## config.mk

```make
export PLATFORM = ihp-sg13g2
export DESIGN_NAME = reset_seq
export DESIGN_NICKNAME = d
export VERILOG_FILES = /design/src/rtl/reset_seq.sv
export SDC_FILE = /design/constraint.sdc
export NUM_CORES = 1
export LEC_CHECK = 0
export BUFFER_PORTS_ARGS = -buffer_cell sg13g2_buf_2
export CAP_MARGIN = 10
export CORE_AREA = 25 25 88 91
export CTS_BUF_LIST = sg13g2_buf_4 sg13g2_buf_8
export CTS_CLUSTER_SIZE = 6
export DETAILED_ROUTE_END_ITERATION = 10
export DIE_AREA = 0 0 113 116
export GPL_TIMING_DRIVEN = 0
export PLACE_DENSITY = 0.62
export SYNTH_ARGS = -nofsm -noshare
export SYNTH_HDL_FRONTEND = slang
export SYNTH_SLANG_ARGS = --single-unit
```

## constraint.sdc

```tcl
create_clock -name clk -period 3.02 [get_ports clk]
set_input_delay 0.302 -clock clk [delete_from_list [all_inputs] [get_ports clk]]
set_output_delay 0.302 -clock clk [all_outputs]
set_load 0.01 [all_outputs]
```

## src/rtl/reset_seq.sv

```systemverilog
// Power-up reset sequencer: staged release of memory, peripheral and CPU resets plus CPU-only soft reset.
// Optional RESET_SEQ_LOCK_MONITOR_EN: PLL lock loss after WAIT_LOCK restarts the whole sequence.
module reset_seq #(
   parameter int unsigned HOLD_CYCLES = 16,
   parameter int unsigned MEM_TIMEOUT = 1024
) (
   input  logic clk,
   input  logic reset_in,
   input  logic pll_locked,
   input  logic mem_init_done,
   input  logic soft_reset_req,
   output logic mem_reset,
   output logic periph_reset,
   output logic cpu_reset,
   output logic sys_ready,
   output logic mem_timeout
);

   localparam int unsigned CNT_MAX   = (HOLD_CYCLES > MEM_TIMEOUT) ? HOLD_CYCLES : MEM_TIMEOUT;
   localparam int unsigned CNT_W     = (CNT_MAX > 2) ? $clog2(CNT_MAX) : 1;
   localparam logic [CNT_W-1:0] HOLD_LAST = CNT_W'(HOLD_CYCLES - 1);
   localparam logic [CNT_W-1:0] MEM_LAST  = CNT_W'(MEM_TIMEOUT - 1);

   typedef enum logic [2:0] {
      S_HOLD,
      S_WAIT_LOCK,
      S_MEM_REL,
      S_PERIPH_REL,
      S_CPU_REL,
      S_RUN,
      S_SOFT
   } state_t;

   state_t           state, next_state;
   logic [CNT_W-1:0] cnt, cnt_next;
   logic             set_timeout;
   logic             mem_reset_d, periph_reset_d, cpu_reset_d, sys_ready_d;

   // State, counter and registered outputs
   always_ff @(posedge clk or posedge reset_in) begin
      if (reset_in) begin
         state        <= S_HOLD;
         cnt          <= '0;
         mem_reset    <= 1'b1;
         periph_reset <= 1'b1;
         cpu_reset    <= 1'b1;
         sys_ready    <= 1'b0;
         mem_timeout  <= 1'b0;
      end else begin
         state        <= next_state;
         cnt          <= cnt_next;
         mem_reset    <= mem_reset_d;
         periph_reset <= periph_reset_d;
         cpu_reset    <= cpu_reset_d;
         sys_ready    <= sys_ready_d;
         if (set_timeout) mem_timeout <= 1'b1;
      end
   end

   // Next state, counter and output decode of the next state
   always_comb begin
      next_state  = state;
      cnt_next    = cnt;
      set_timeout = 1'b0;

      case (state)
         S_HOLD:       if (cnt == HOLD_LAST) next_state = S_WAIT_LOCK;
         S_WAIT_LOCK:  if (pll_locked) next_state = S_MEM_REL;
         S_MEM_REL: begin
            if (mem_init_done) begin
               next_state = S_PERIPH_REL;
            end else if (cnt == MEM_LAST) begin
               next_state  = S_PERIPH_REL;
               set_timeout = 1'b1;
            end
         end
         S_PERIPH_REL: if (cnt == HOLD_LAST) next_state = S_CPU_REL;
         S_CPU_REL:    next_state = S_RUN;
         S_RUN:        if (soft_reset_req) next_state = S_SOFT;
         S_SOFT:       if (cnt == HOLD_LAST) next_state = S_CPU_REL;
         default:      next_state = S_HOLD;
      endcase

`ifdef RESET_SEQ_LOCK_MONITOR_EN
      // Lock loss overrides every other exit, including a soft reset request
      if (!pll_locked && (state inside {S_MEM_REL, S_PERIPH_REL, S_CPU_REL, S_RUN, S_SOFT})) begin
         next_state  = S_HOLD;
         set_timeout = 1'b0;
      end
`endif

      // Counter restarts on every entry; timed states exit before it can reach CNT_MAX
      if (next_state != state) begin
         cnt_next = '0;
      end else if (state inside {S_HOLD, S_MEM_REL, S_PERIPH_REL, S_SOFT}) begin
         cnt_next = cnt + CNT_W'(1);
      end

      mem_reset_d    = next_state inside {S_HOLD, S_WAIT_LOCK};
      periph_reset_d = next_state inside {S_HOLD, S_WAIT_LOCK, S_MEM_REL};
      cpu_reset_d    = next_state inside {S_HOLD, S_WAIT_LOCK, S_MEM_REL, S_PERIPH_REL, S_SOFT};
      sys_ready_d    = (next_state == S_RUN);
   end

endmodule
```

==> impl_metrics.env, run 1 <==
export IMPL_outcome="complete, no violations"
export IMPL_pre_cts_slack_ns=1.68
export IMPL_vdd_drop_max_v=0.00168
export IMPL_synth_area_top_cells="dfrbpq_1 (50%), xor2_1 (7.4%), nor2_1 (5.0%)"
export IMPL_critPathKind="reg2reg"
export IMPL_ys_warn_count=1
export IMPL_htree_levels=2
export IMPL_fin_crit_sh_pct=44.6
export IMPL_num_io_pins=10
export IMPL_fp_dieW_um=113
export IMPL_power_density_nw_per_um2=352
export IMPL_detailedPlacementHpwl_um=2170
export IMPL_syn_to_final_growth_pct=11.5
export IMPL_seq_area_frac_synth_pct=50.2
export IMPL_antenna_found_initial=0
export IMPL_path_cells="buf_4, buf_1, o21ai_1, buf_4, buf_1, nand4_1, xor2_1, nor3_1"
export IMPL_slowest_stage="dfrbpq_1"
export IMPL_crit_path_max_fanout=8
export IMPL_die_area_um2=13100
export IMPL_ctsHoldBuffers=0
export IMPL_hold_class="in2reg"
export IMPL_vias=780
export IMPL_place_gp_congestion=0.503
export IMPL_hold_viol_final=0
export IMPL_relSlewSlack_pct=90.5
export IMPL_synth_area_um2=1760
export IMPL_grt_pass1_wl_um=4700
export IMPL_drc_errors=0
export IMPL_worstSetupStartpointType="register"
export IMPL_grt_pass1_vias=770
export IMPL_synth_top_area_share_pct=50.2
export IMPL_dieHeight_um=116
export IMPL_grt_overflow=0
export IMPL_arrival_ns=1.40
export IMPL_yosys_area_top_type="dfrbpq_1"
export IMPL_post_drt_wl_per_cell_um=22.6
export IMPL_root_buffer="buf_4"
export IMPL_wl_metal2_um=1490
export IMPL_netlist_instances=106
export IMPL_drtIter0Drc=36
export IMPL_worst_pin_slew_ns=0.239
export IMPL_via_per_inst=6.14
export IMPL_grt_usage_pct=3.33
export IMPL_cap_violations=0
export IMPL_fin_ws_ns=1.67
export IMPL_yosysUniqueCellTypes=24
export IMPL_drive_above_1_share_pct=17.3
export IMPL_p_leak_nw=137
export IMPL_setup_tns_ns=0
export IMPL_clock_fmax_ghz=0.742
export IMPL_setup_violations=0
export IMPL_taps=0
export IMPL_clk_latency_ns=0.18
export IMPL_diodes=0
export IMPL_fp_row_count=17
export IMPL_clkTransAtPathRegs_ns=0.04
export IMPL_clock_sinks=18
export IMPL_nNetsFinal=132
export IMPL_metal3_length_um=1350
export IMPL_drv_fanout=0
export IMPL_grt_max_degree=9
export IMPL_final_cells=127
export IMPL_port_buffers=9
export IMPL_drv_slew=0
export IMPL_max_stage_delay_ns=0.20
export IMPL_cts_repair_timing_setup_buffer_count=0
export IMPL_routed_wl_um=2870
export IMPL_start_util_pct=43.8
export IMPL_required_ns=3.08
export IMPL_synth_nets=111
export IMPL_firstDrtPassIters=4
export IMPL_coreArea_um2=4010
export IMPL_cts_buffers=5
export IMPL_final_area_um2=1960
export IMPL_dr_wl_metal4_um=34
export IMPL_cts_buffer_depth=2
export IMPL_final_cell_mix="dfrbpq_1 (18), nor2_1 (12), inv_1 (10)"
export IMPL_power_uw=689
export IMPL_placedCellCount=120
export IMPL_ys_seq_elements=18
export IMPL_finalCriticalPeriod_ns=1.35
export IMPL_drtAntennaViolNets=0
export IMPL_cts_resized=0
export IMPL_avgSynthCellArea_um2=16.6
export IMPL_rsz0062_at_grt="false"
export IMPL_finalClockSkew_ns=0.00405
export IMPL_worstSetupEndpointType="register"
export IMPL_layout_commonest_cell="dfrbpq_1"
export IMPL_cts_tree="built"
export IMPL_dpl_cell_area_um2=1870
[worst max-delay path: cells and delay by family (launching register included)]
kind | cells | cell delay, ns
AND/OR/NAND/NOR | 2 | 0.25
flip-flops | 1 | 0.20
XOR/XNOR | 1 | 0.13
buffers and inverters | 4 | 0.52
AO/OA/AOI/OAI | 1 | 0.13
[registers in the layout, summed over array words and instances (netlist names)]
name          flops
mem_timeout       1
mem_reset         1
cnt              10
sys_ready         1
state             3
cpu_reset         1
periph_reset      1
[stage by stage]
step / utilization [%] / hold WS (ns)
3_5_place_dp: 46.7 / 0.277
4_1_cts: 48.8 / 0.257
5_1_grt: 48.8 / 0.259
2_1_floorplan: - / 0.284
6_report: 48.8 / 0.265
3_3_place_gp: 45.8 / 0.275
[where the power goes]
group	total [mW]	internal, mW	switching [mW]
clock network	0.117	0.0627	0.0542
logic	0.155	0.0721	0.0830
registers	0.417	0.383	0.0337
total	0.689	0.518	0.171
[worst paths after layout]
path	cells after the start	startpoint	slack (ns)	end
min in group asynchronous	2	reset_in	0.41	state[2]
max in group asynchronous	3	reset_in	2.31	cnt[7]
hold reg to reg	2	mem_timeout	0.28	mem_timeout
setup reg to reg	8	state[2]	1.67	cnt[3]
hold / removal	2	mem_init_done	0.26	mem_timeout
setup / recovery	8	state[2]	1.67	cnt[3]
[cells by family after synthesis]
kind of cell    synth area share, %
compound gates                 8.16
xor+xnor                       8.26
buf+inv                        4.13
flops                          50.2
mux                            2.07
simple gates                   27.2
[cell usage after synthesis]
| cell type | count |
|---|---|
| inv_1 | 8 |
| nand2b_2 | 1 |
| nand3b_1 | 1 |
| xnor2_1 | 1 |
| nor3_1 | 7 |
| nor2_1 | 12 |
| and3_2 | 1 |
| nand2b_1 | 4 |
| or2_1 | 2 |
| xor2_1 | 9 |
| nand2_1 | 8 |
| a21oi_1 | 7 |
| nand3_1 | 7 |
| and2_1 | 1 |
| a22oi_1 | 1 |
| nor2b_1 | 1 |
| buf_4 | 2 |
| and4_2 | 1 |
| a21oi_2 | 1 |
| nand4_1 | 3 |
| dfrbpq_1 | 18 |
| o21ai_1 | 6 |
| mux2_1 | 2 |
| nor4_2 | 2 |
[per-layer routing]
layer   GRT usage [%]  up-vias  part of all wire [%]
Metal1              -      418                     -
Metal2           8.05      354                    52
Metal5              0        -                     0
Metal4              0        0                   1.2
Metal3           5.49        8                    47
[final cells by class]
class                   instances  area, um2
clock inverters                 2       10.9
fillers                       235       2050
repair buffers                 14        118
inverters                       8       43.5
multi-input cells              78        802
plain buffers                   2       29.0
flip-flops and latches         18        882
clock buffers                   5       72.6
(Power assumes the default switching activity.)
==> run 2, diff against run 1 <==
Settings changed: ABC_AREA set to 1, PLACE_DENSITY 0.62 to 0.61.
Clock period 3.02 ns to 1.3 ns, I/O delays scaled along.
==> run 2 against run 1 <==
Compared with the run above:
- combinational power grew to 2.7 times the previous value
- final cell count grew 10%
- worst hold slack lost 0.10 ns
- non-clock buffer count shrank 2
- clock skew is essentially flat
- global-route usage shrank 0.078 points
- register-to-register slack lost 1.5 ns
- critical path depth grew 2
- sequential power grew 120%
- die area is the same
- total power grew 140%
- utilization shrank 0.27 points
- largest cell class unchanged
- largest power group unchanged
==> impl_metrics.env, run 2 <==
export IMPL_hold_class="in2reg"
export IMPL_pre_cts_slack_ns=0.0638
export IMPL_fp_dieW_um=113
export IMPL_ys_seq_elements=18
export IMPL_vias=733
export IMPL_layout_commonest_cell="nor2_1"
export IMPL_required_ns=1.37
export IMPL_utilization_pct=48.6
export IMPL_yosysUniqueCellTypes=22
export IMPL_final_cell_mix="nor2_1 (22), nand2_1 (20), inv_1 (19)"
export IMPL_grt_max_degree=9
export IMPL_dieHeight_um=116
export IMPL_place_gp_congestion=0.488
export IMPL_synth_area_top_cells="dfrbpq_1 (51%), nor2_1 (9.2%), nand2_1 (8.3%)"
export IMPL_post_drt_wl_per_cell_um=18.6
export IMPL_arrival_ns=1.22
export IMPL_fin_crit_sh_pct=88.9
export IMPL_drv_fanout=0
export IMPL_clock_fmax_ghz=0.865
export IMPL_synth_commonest_cells="nor2_1 (22), nand2_1 (20), dfrbpq_1 (18)"
export IMPL_finalCriticalPeriod_ns=1.16
export IMPL_grt_pass1_vias=790
export IMPL_top_regs="cnt: 10 flops, state: 3 flops"
export IMPL_fp_row_count=17
export IMPL_hold_viol_final=0
export IMPL_p_leak_nw=134
export IMPL_cts_buffers=5
export IMPL_seq_area_frac_synth_pct=50.7
export IMPL_setup_violations=0
export IMPL_critPathKind="reg2reg"
export IMPL_grt_overflow=0
export IMPL_antenna_found_initial=0
export IMPL_yosys_area_top_type="dfrbpq_1"
export IMPL_cts_tree="built"
export IMPL_grt_pass1_wl_um=4590
export IMPL_drtIter0Drc=38
export IMPL_coreArea_um2=4010
export IMPL_worstSetupEndpointType="register"
export IMPL_relSlewSlack_pct=91.0
export IMPL_grt_usage_pct=3.25
export IMPL_drv_slew=0
export IMPL_vdd_drop_max_v=0.00349
export IMPL_worstSetupStartpointType="register"
export IMPL_avgSynthCellArea_um2=14.6
export IMPL_outcome="complete, no violations"
export IMPL_die_area_um2=13100
export IMPL_htree_levels=2
export IMPL_dpl_cell_area_um2=1840
export IMPL_ys_warn_count=1
export IMPL_taps=0
export IMPL_largest_register_ffs=10
export IMPL_cts_buffer_depth=2
export IMPL_clkTransAtPathRegs_ns=0.04
export IMPL_clk_latency_ns=0.19
export IMPL_diodes=0
export IMPL_power_mw=1.63
export IMPL_power_density_nw_per_um2=837
export IMPL_drive_above_1_share_pct=22.1
export IMPL_detailedPlacementHpwl_um=2010
export IMPL_num_io_pins=10
export IMPL_root_buffer="buf_4"
export IMPL_setup_tns_ns=0
export IMPL_largest_register="cnt"
export IMPL_crit_path_max_fanout=5
export IMPL_cap_violations=0
export IMPL_syn_to_final_growth_pct=11.9
export IMPL_final_area_um2=1950
export IMPL_fin_ws_ns=0.145
export IMPL_drc_errors=0
export IMPL_synth_nets=124
export IMPL_port_buffers=9
export IMPL_nNetsFinal=145
export IMPL_clock_sinks=18
export IMPL_synth_area_um2=1740
export IMPL_netlist_instances=119
export IMPL_drtAntennaViolNets=0
export IMPL_synth_ff_type="dfrbpq_1"
export IMPL_firstDrtPassIters=4
export IMPL_via_per_inst=5.24
export IMPL_rsz0062_at_grt="false"
export IMPL_synth_most_common_cell="nor2_1"
export IMPL_worst_pin_slew_ns=0.225
export IMPL_synth_top_area_share_pct=50.7
export IMPL_start_util_pct=43.4
export IMPL_routed_wl_um=2600
export IMPL_finalClockSkew_ns=0.00452
[run 2: where the power goes]
group	internal, mW	switching (mW)
registers	0.876	0.0508
logic	0.177	0.249
clock network	0.146	0.130
[run 2: metrics by stage]
stage | std cells | hold WS, ns
after global routing | 140 | 0.166
after detailed placement | 131 | 0.273
after global placement | 128 | 0.273
after CTS | 138 | 0.157
final | 140 | 0.160
after floorplan | 119 | 0.281
[run 2: cell families after synthesis]
group / synth area share, %
AO/OA/AOI/OAI: 3.02
flip-flops: 50.7
XOR/XNOR: 6.67
buffers and inverters: 6.36
AND/OR/NAND/NOR: 33.3
[run 2: routing by layer]
metal / global-route usage [%] / wire length (um) / up-vias / share of wire (%)
Metal1: - / - / 416 / -
Metal2: 8.33 / 1430 / 311 / 55
Metal3: 4.98 / 1120 / 6 / 43
Metal4: 0 / 49 / 0 / 1.9
Metal5: 0 / 0 / - / 0
[run 2: path summary, 6_finish.rpt]
path / from / endpoint / slack, ns / cells past startpoint
hold reg to reg: mem_timeout / mem_timeout / 0.28 / 2
setup reg to reg: state[0] / cnt[8] / 0.14 / 10
hold / removal: mem_init_done / mem_timeout / 0.16 / 4
setup / recovery: state[0] / cnt[8] / 0.14 / 10
max in group asynchronous: reset_in / cnt[1] / 0.78 / 3
min in group asynchronous: reset_in / cnt[9] / 0.22 / 2
[run 2: timing repair]
item,4_1_cts,5_1_grt
resized for setup,0,3
hold buffers,0,0
setup buffers,0,2
endpoints found under the setup margin,0,9
[run 2: area by class of cell]
cell class,count,area (um2)
Timing Repair Buffer,14,120
Sequential cell,18,885
Clock buffer,5,72.6
Fill cell,256,2060
Inverter,19,111
Multi-Input combinational cell,82,748
Clock inverter,2,10.9
[run 2: critical path, stage by stage, from the launching register on]
cell and delay (ns):
dfrbpq_2 0.22, inv_4 0.04, nand2_1 0.09, nand2_1 0.07, nand2_2 0.07, inv_1 0.05, nand3_1 0.18, nor2_1 0.10
nor2_1 0.05, nor2_1 0.05, nor2b_1 0.10
